`src/rtl/fifo_pkt_pkg.sv`:
```
// Shared types for the FIFO packet framer: FSM state encoding and counter widths.
// The CKSUM state exists only when FIFO_PKT_CHECKSUM_EN is defined.
package fifo_pkt_pkg;

    typedef enum logic [1:0] {
        ST_IDLE    = 2'd0,
        ST_HDR     = 2'd1,
`ifdef FIFO_PKT_CHECKSUM_EN
        ST_PAYLOAD = 2'd2,
        ST_CKSUM   = 2'd3
`else
        ST_PAYLOAD = 2'd2
`endif
    } state_e;

    localparam int PKT_COUNT_W = 16;

endpackage

```
`src/rtl/pkt_idle_timer.sv`:
```
// Saturating idle timer: counts while enabled, holds at TIMEOUT-1, clears on clr_i.
// done_o is high while the count sits at TIMEOUT-1.
module pkt_idle_timer #(
    parameter int TIMEOUT = 32
) (
    input  logic clk,
    input  logic rst_n,
    input  logic clr_i,
    input  logic en_i,
    output logic done_o
);

    localparam int TW = (TIMEOUT > 1) ? $clog2(TIMEOUT) : 1;
    localparam logic [TW-1:0] LAST = TW'(TIMEOUT - 1);

    logic [TW-1:0] cnt_q;
    logic [TW-1:0] cnt_d;

    // Next count: clear has priority, otherwise count up and saturate.
    always_comb begin
        cnt_d = cnt_q;
        if (clr_i) begin
            cnt_d = '0;
        end else if (en_i && (cnt_q != LAST)) begin
            cnt_d = cnt_q + TW'(1);
        end else begin
            cnt_d = cnt_q;
        end
    end

    // Count register.
    always_ff @(posedge clk or negedge rst_n) begin
        if (!rst_n) begin
            cnt_q <= '0;
        end else begin
            cnt_q <= cnt_d;
        end
    end

    assign done_o = (cnt_q == LAST);

endmodule

```
`src/rtl/fifo_pkt_framer.sv`:
```
// Frames words from a show-ahead FIFO into packets: length header, payload, optional XOR trailer.
// Define FIFO_PKT_CHECKSUM_EN to append the XOR checksum word carrying m_eop.
module fifo_pkt_framer
    import fifo_pkt_pkg::*;
#(
    parameter int WIDTH      = 8,
    parameter int ADDR_WIDTH = 6,
    parameter int MAX_PKT    = 16,
    parameter int TIMEOUT    = 32
) (
    input  logic                    clk,
    input  logic                    rst_n,
    input  logic                    fifo_empty,
    input  logic [ADDR_WIDTH:0]     fifo_count,
    input  logic [WIDTH-1:0]        fifo_data,
    output logic                    fifo_rd_en,
    output logic                    m_valid,
    input  logic                    m_ready,
    output logic [WIDTH-1:0]        m_data,
    output logic                    m_sop,
    output logic                    m_eop,
    output logic                    busy,
    output logic [PKT_COUNT_W-1:0]  pkt_count
);

    localparam int CW = ADDR_WIDTH + 1;
    localparam logic [CW-1:0] MAX_C = CW'(MAX_PKT);

    state_e                  state_q, state_d;
    logic [CW-1:0]           len_q, len_d;
    logic [CW-1:0]           rem_q, rem_d;
    logic [PKT_COUNT_W-1:0]  pkt_count_q, pkt_count_d;
    logic                    timer_done_s;
    logic                    start_s;
    logic                    below_max_s;

    assign below_max_s = (fifo_count < MAX_C);
    assign start_s     = (state_q == ST_IDLE) &&
                         (!below_max_s || (!fifo_empty && timer_done_s));

    pkt_idle_timer #(
        .TIMEOUT (TIMEOUT)
    ) u_idle_timer (
        .clk    (clk),
        .rst_n  (rst_n),
        .clr_i  ((state_q != ST_IDLE) || fifo_empty || start_s),
        .en_i   ((state_q == ST_IDLE) && !fifo_empty && below_max_s),
        .done_o (timer_done_s)
    );

`ifdef FIFO_PKT_CHECKSUM_EN
    logic [WIDTH-1:0] cksum_q, cksum_d;

    // Running XOR of popped payload words, restarted while the header is shown.
    always_comb begin
        cksum_d = cksum_q;
        if (state_q == ST_HDR) begin
            cksum_d = '0;
        end else if (fifo_rd_en) begin
            cksum_d = cksum_q ^ fifo_data;
        end else begin
            cksum_d = cksum_q;
        end
    end

    // Checksum register.
    always_ff @(posedge clk or negedge rst_n) begin
        if (!rst_n) begin
            cksum_q <= '0;
        end else begin
            cksum_q <= cksum_d;
        end
    end
`endif

    // FSM next state and the combinational stream outputs.
    always_comb begin
        state_d    = state_q;
        len_d      = len_q;
        rem_d      = rem_q;
        m_valid    = 1'b0;
        m_sop      = 1'b0;
        m_eop      = 1'b0;
        m_data     = '0;
        fifo_rd_en = 1'b0;
        busy       = 1'b1;
        case (state_q)
            ST_IDLE: begin
                busy = 1'b0;
                if (start_s) begin
                    state_d = ST_HDR;
                    len_d   = below_max_s ? fifo_count : MAX_C;
                    rem_d   = below_max_s ? fifo_count : MAX_C;
                end else begin
                    state_d = ST_IDLE;
                end
            end
            ST_HDR: begin
                m_valid = 1'b1;
                m_sop   = 1'b1;
                m_data  = WIDTH'(len_q);
                if (m_ready) begin
                    state_d = ST_PAYLOAD;
                end else begin
                    state_d = ST_HDR;
                end
            end
            ST_PAYLOAD: begin
                m_valid    = !fifo_empty;
                m_data     = fifo_data;
`ifdef FIFO_PKT_CHECKSUM_EN
                m_eop      = 1'b0;
`else
                m_eop      = (rem_q == CW'(1));
`endif
                // Pop only when a word is actually handed downstream.
                fifo_rd_en = !fifo_empty && m_ready;
                if (fifo_rd_en) begin
                    rem_d = rem_q - CW'(1);
                    if (rem_q == CW'(1)) begin
`ifdef FIFO_PKT_CHECKSUM_EN
                        state_d = ST_CKSUM;
`else
                        state_d = ST_IDLE;
`endif
                    end else begin
                        state_d = ST_PAYLOAD;
                    end
                end else begin
                    state_d = ST_PAYLOAD;
                end
            end
`ifdef FIFO_PKT_CHECKSUM_EN
            ST_CKSUM: begin
                m_valid = 1'b1;
                m_eop   = 1'b1;
                m_data  = cksum_q;
                if (m_ready) begin
                    state_d = ST_IDLE;
                end else begin
                    state_d = ST_CKSUM;
                end
            end
`endif
            default: begin
                state_d = ST_IDLE;
                busy    = 1'b0;
            end
        endcase
    end

    // Completed-packet counter advances on the eop handshake.
    always_comb begin
        pkt_count_d = pkt_count_q;
        if (m_valid && m_ready && m_eop) begin
            pkt_count_d = pkt_count_q + 16'd1;
        end else begin
            pkt_count_d = pkt_count_q;
        end
    end

    // State and counter registers.
    always_ff @(posedge clk or negedge rst_n) begin
        if (!rst_n) begin
            state_q     <= ST_IDLE;
            len_q       <= '0;
            rem_q       <= '0;
            pkt_count_q <= '0;
        end else begin
            state_q     <= state_d;
            len_q       <= len_d;
            rem_q       <= rem_d;
            pkt_count_q <= pkt_count_d;
        end
    end

    assign pkt_count = pkt_count_q;

endmodule

```
`config.mk`:
```
export PLATFORM = asap7
export DESIGN_NAME = fifo_pkt_framer
export DESIGN_NICKNAME = d
export VERILOG_FILES = /design/src/rtl/fifo_pkt_pkg.sv /design/src/rtl/pkt_idle_timer.sv /design/src/rtl/fifo_pkt_framer.sv
export SDC_FILE = /design/constraint.sdc
export NUM_CORES = 1
export LEC_CHECK = 0
export CORE_MARGIN = 1.5
export CORE_UTILIZATION = 50
export CORNER = WC
export DETAILED_ROUTE_END_ITERATION = 10
export DONT_BUFFER_PORTS = 1
export HOLD_SLACK_MARGIN = 8.0
export PLACE_DENSITY = 0.68
export REMOVE_ABC_BUFFERS = 1
export SETUP_SLACK_MARGIN = 30.0
export SLEW_MARGIN = 20
export SYNTH_ARGS = -nofsm -noshare
export SYNTH_HDL_FRONTEND = slang
export SYNTH_SLANG_ARGS = --single-unit
```
`constraint.sdc`:
```
# times in ps, capacitances in fF
create_clock -name clk -period 1130 [get_ports clk]
set_input_delay 113 -clock clk [delete_from_list [all_inputs] [get_ports clk]]
set_output_delay 113 -clock clk [all_outputs]
set_load 3 [all_outputs]
```
# After elaboration in Yosys (flattened, before gate mapping)
# Index checks and enable logic that the tools add are counted.
[totals]
ff_bits = 37
inputBits = 19
out_inout_bits = 29
wordCells = 53
[classes]
n_addsub = 3
magnitude_cmp = 1
n_eq_ne = 7
muxes = 17
n_reduce_logical = 20
[op_table]
columns = ["operator", "count"]
rows = [
  ["7-bit 2-to-1 mux", 3],
  ["16-bit by 1-bit adder with 16-bit output (second input constant)", 1],
  ["8-bit case mux with 2 select lines", 1],
  ["7-bit case mux with 2 select lines", 1],
  ["5-bit 2-to-1 mux", 2],
  ["1-bit logical AND", 8],
  ["7-bit by 1-bit == test with 1-bit output (second input constant)", 1],
  ["7-bit by 5-bit less-than comparator with 1-bit output (second input constant)", 1],
  ["7-bit by 1-bit subtractor with 7-bit output (second input constant)", 1],
  ["2-bit 2-to-1 mux", 3],
  ["2-bit case mux with 3 select lines", 1],
  ["2-bit nonzero test", 3],
  ["5-bit by 1-bit adder with 5-bit output (second input constant)", 1],
  ["5-bit == test (second input constant)", 1],
  ["1-bit 2-to-1 mux", 5],
  ["5-bit inequality test (second input constant)", 1],
  ["2-bit inequality test (second input constant)", 2],
  ["1-bit logical OR", 3],
  ["3-bit AND reduction", 1],
  ["2-bit by 1-bit == test with 1-bit output (second input constant)", 1],
  ["2-bit == test (second input constant)", 1],
  ["1-bit zero test", 2],
  ["2-bit zero test", 1],
  ["1-bit case mux with 2 select lines", 1],
  ["other kinds (2)", 2],
]

# Depth between registers and ports, before layout
[logic_depth]
word_depth = 6
mapped_depth = 7
ltp_nobuf = 5

# Cells and area by module
# A second synthesis with hierarchy kept.
[unflattened]
hier_cells = 201
hier_area_um2 = 29.481
[by_module_without_submodules]
columns = ["module", "n_inst", "cells_per_inst", "area_each_um2", "seq_area_each_um2"]
rows = [
  ["fifo_pkt_framer", 1, 174, 25.355, 11.372],
  ["pkt_idle_timer", 1, 27, 4.126, 1.895],
]

# Worst setup path before layout
# OpenSTA, ideal clock, no wires.
[synth_path]
kind = "flip-flop to flip-flop"
start = "register pkt_count_q[0], in the netlist pkt_count[0]"
end = "register pkt_count_q[15], in the netlist pkt_count[15]"
setup_ps = 38.6
arrival_ps = 428.6
required_time_ps = 1091.4
setup_slack_ps = 662.8
path_stages_with_launch = 6
path_buffers = 0
period_less_slack_ps = 467.2
path_cell_list = "DFFASRHQNx1 OR4x1 OR3x1 OR5x2 OR5x1 XNOR2x1"
[synth_between]
elab_chain_cells = 1
[synth_rtl]
columns = ["element", "line_no", "rtl"]
rows = [
  ["start: declaration", "fifo_pkt_framer.sv:32", "logic [PKT_COUNT_W-1:0] pkt_count_q, pkt_count_d;"],
  ["start signal: assignment", "fifo_pkt_framer.sv:173", "pkt_count_q <= pkt_count_d;"],
  ["16-bit by 1-bit adder with 16-bit output", "fifo_pkt_framer.sv:156", "pkt_count_d = pkt_count_q + 16'd1;"],
]
# Every way passes these cells.
# A chain may end at the register's enable or synchronous reset.

# Final worst setup path
[layout_path]
start = "register state_q[0]"
end = "output port fifo_rd_en"
[layout_between]
elab_chain_cells = 2
[layout_rtl]
columns = ["element", "line_no", "rtl"]
rows = [
  ["start: declaration", "fifo_pkt_framer.sv:29", "state_e state_q, state_d;"],
  ["start signal: assignment", "fifo_pkt_framer.sv:170", "state_q <= state_d;"],
  ["2-bit == test", "fifo_pkt_framer.sv:87", "case (state_q)"],
  ["1-bit 2-to-1 mux", "fifo_pkt_framer.sv:87", ""],
  ["end: declaration", "fifo_pkt_framer.sv:16", "output logic fifo_rd_en,"],
]
# Every way passes these cells.

==> metrics.txt <==
status finished, final reports clean; Layout fillers 320; Max clock buf depth 2; Storage cell area 13.3 um2; FF+latch count, synth 35; Arr. time, crit path 434 ps; Sw Ratio 41.5%; post-synthesis sequential area ratio 45.6%; Top FF cell, synth DFFASRHQNx1; via density per instance 6.63; share of layout cells above drive strength 1 23.7%; critical path launch point type flip-flop; Final min period 547 ps; CTS Buf Count 5; Die X 10.6 um; total die area 113 um2; Ports 48; switching power 0.0000372 W; cells after synthesis 201; clock edge transition at the registers on the reported setup and hold paths 54 ps; Final ANT Viol Nets 0; DRT iter0 DRCs 33; Final Cycle Share 48.4%; DR WL M4 44 um; DP Cell Count 279; internal power 0.0000523 W; delay-heaviest family, CP flip-flops; largest net degree at the start of global routing 36; ys async rst share 100%; CP max FO 12; Yosys cell types 31; CTS root buf BUFx2; clock tree sinks 35; Setup TNS Final 0 ps; Die H 10.6 um; worst setup path class flip-flop to output port; num rows 27; HPWL Detailed 402 um; Final Wtd Congestion 0.529; Clk network pwr share 21.0%; Core Region 55.5 um2; most frequent cells in the layout DFFASRHQNx1 (35), TIEHIx1 (35), INVx1 (33), XNOR2x2 (15), OR3x1 (12); Initial Util 52.4%; Max IR drop VDD 0.646 mV; Max Clk Rate 1.83 GHz; Worst Max-Slew Pin Slew 139 ps; post-cts resize count 0; flop-to-flop setup slack 589 ps; gr usage total 5.88%; CP Cell Sequence INVx2 > OR4x1 > INVx1; area taken by multi-input logic gates 13.5 um2; P&R area growth vs syn 12.2%; slowest CP cell DFFASRHQNx1; number of max-cap violations 0; Flop pwr share 36.1%; Routed WL 540 um; H-tree levels 2; CP peak stage delay 138 ps; Antenna diodes 0; vias in the first global route 1729; fin cells 290; WL M2 198 um; clk_skew 7.66 ps; clock insertion delay at the later pin of the skew report 78 ps; first-pass GRT wire length 837 um; Via Count 1922; final global-route overflow total 0; final hold viol count 0; CP endpoint kind output port; Post-Syn Area 29.1 um2; max-slew violation count 0; WL M3 250 um; CP bufs+invs 2; setup violators final 0; Hold Slack 19.2 ps; RSZ-0062 raised after global routing no; syn avg cell area 0.145 um2; Synthesis Warnings 1; port buffer count 0; drt first pass iters 2; Power Density 2750 nW/um2; Residual DRC 0; CTS tree built; Critical Path RT 1017 ps; min-delay worst type input pin to async pin; Wirelength per Cell 1.86 um; Static Leak 279 nW; Slew HR 56.5%; Final nets 254; Comb power frac 42.9%
-- power groups by stage --
stage                     Combinational, W   Clock, W  Sequential, W
after floorplan                  0.0000342          0      0.0000321
after global placement           0.0000376          0      0.0000330
after CTS                        0.0000385  0.0000190      0.0000323
after detailed placement         0.0000378          0      0.0000330
after global routing             0.0000405  0.0000199      0.0000328
final                            0.0000385  0.0000189      0.0000324
-- sequential cells by signal (all words and copies together) (netlist names) --
| signal | flops |
|---|---|
| pkt_count | 16 |
| rem_q | 7 |
| len_q | 5 |
| state_q | 2 |
| u_idle_timer.cnt_q | 5 |
-- cell usage after synthesis (2+ instances only) --
library cell | instances | area, um2
AND2x2 | 6 | 0.525
AND3x1 | 9 | 0.787
AND4x1 | 5 | 0.510
AO21x1 | 7 | 0.612
AO22x1 | 6 | 0.787
AO32x1 | 4 | 0.467
BUFx2 | 8 | 0.583
BUFx3 | 2 | 0.175
DFFASRHQNx1 | 35 | 13.3
INVx1 | 33 | 1.44
NAND2x1 | 10 | 0.875
NOR2x1 | 4 | 0.350
NOR3x1 | 3 | 0.481
OA21x2 | 11 | 1.12
OAI21x1 | 3 | 0.350
OAI22x1 | 2 | 0.292
OR2x2 | 4 | 0.350
OR3x1 | 12 | 1.05
OR4x1 | 4 | 0.408
OR4x2 | 4 | 0.467
OR5x1 | 4 | 0.467
XNOR2x1 | 2 | 0.350
XNOR2x2 | 15 | 2.41
-- layout make-up --
type                    instances  area share (%)
clock buffers                   7            2.28
inverters                      34            4.60
clock inverters                 1           0.223
tie cells                      35            4.69
well taps                      54            4.82
flip-flops and latches         35            40.6
repair buffers                  3            1.30
multi-input cells             121            41.4
-- layer usage --
layer / share of wire (%) / vias to the layer above / global-route usage, %
M1: - / 711 / -
M2: 37 / 1067 / 12.3
M3: 46 / 100 / 11.0
M4: 8.1 / 44 / 2.96
M5: 8.5 / 0 / 2.72
M6: 0 / 0 / 0
M7: 0 / - / 0
-- kinds of logic (layout without fill, tap and decap cells) --
kind of cell,Yosys count,after routing,synth area share (%)
other cells,1,35,0.150
simple gates,66,66,22.0
compound gates,37,37,14.5
flops,35,35,45.6
xor+xnor,18,18,10.0
buf+inv,44,45,7.77
-- metrics by stage --
step	total power (W)	area, um2	setup slack, ps	util [%]
floorplan	0.0000664	29.8	622	-
global placement	0.0000706	31.4	600	56.6
detailed placement	0.0000708	31.4	594	56.6
CTS	0.0000898	32.3	579	58.2
global route	0.0000932	32.6	560	58.8
finish	0.0000898	32.6	583	58.8
-- worst paths after layout --
path                            endpoint  cells after the start        from
max                           fifo_rd_en                      3  state_q[0]
min                         pkt_count[1]                      1       rst_n
max reg2reg                pkt_count[15]                      5  state_q[0]
min reg2reg                     len_q[4]                      1    len_q[4]
max in group asynchronous       rem_q[2]                      2       rst_n
min in group clk              state_q[1]                      1     m_ready
-- what timing repair did --
| item | 4_1_cts | 5_1_grt |
|---|---|---|
| hold buffers | 1 | 0 |
| setup buffers | 0 | 0 |
| hold endpoints to repair | 35 | 0 |
Power figures use the tool's default switching activity.
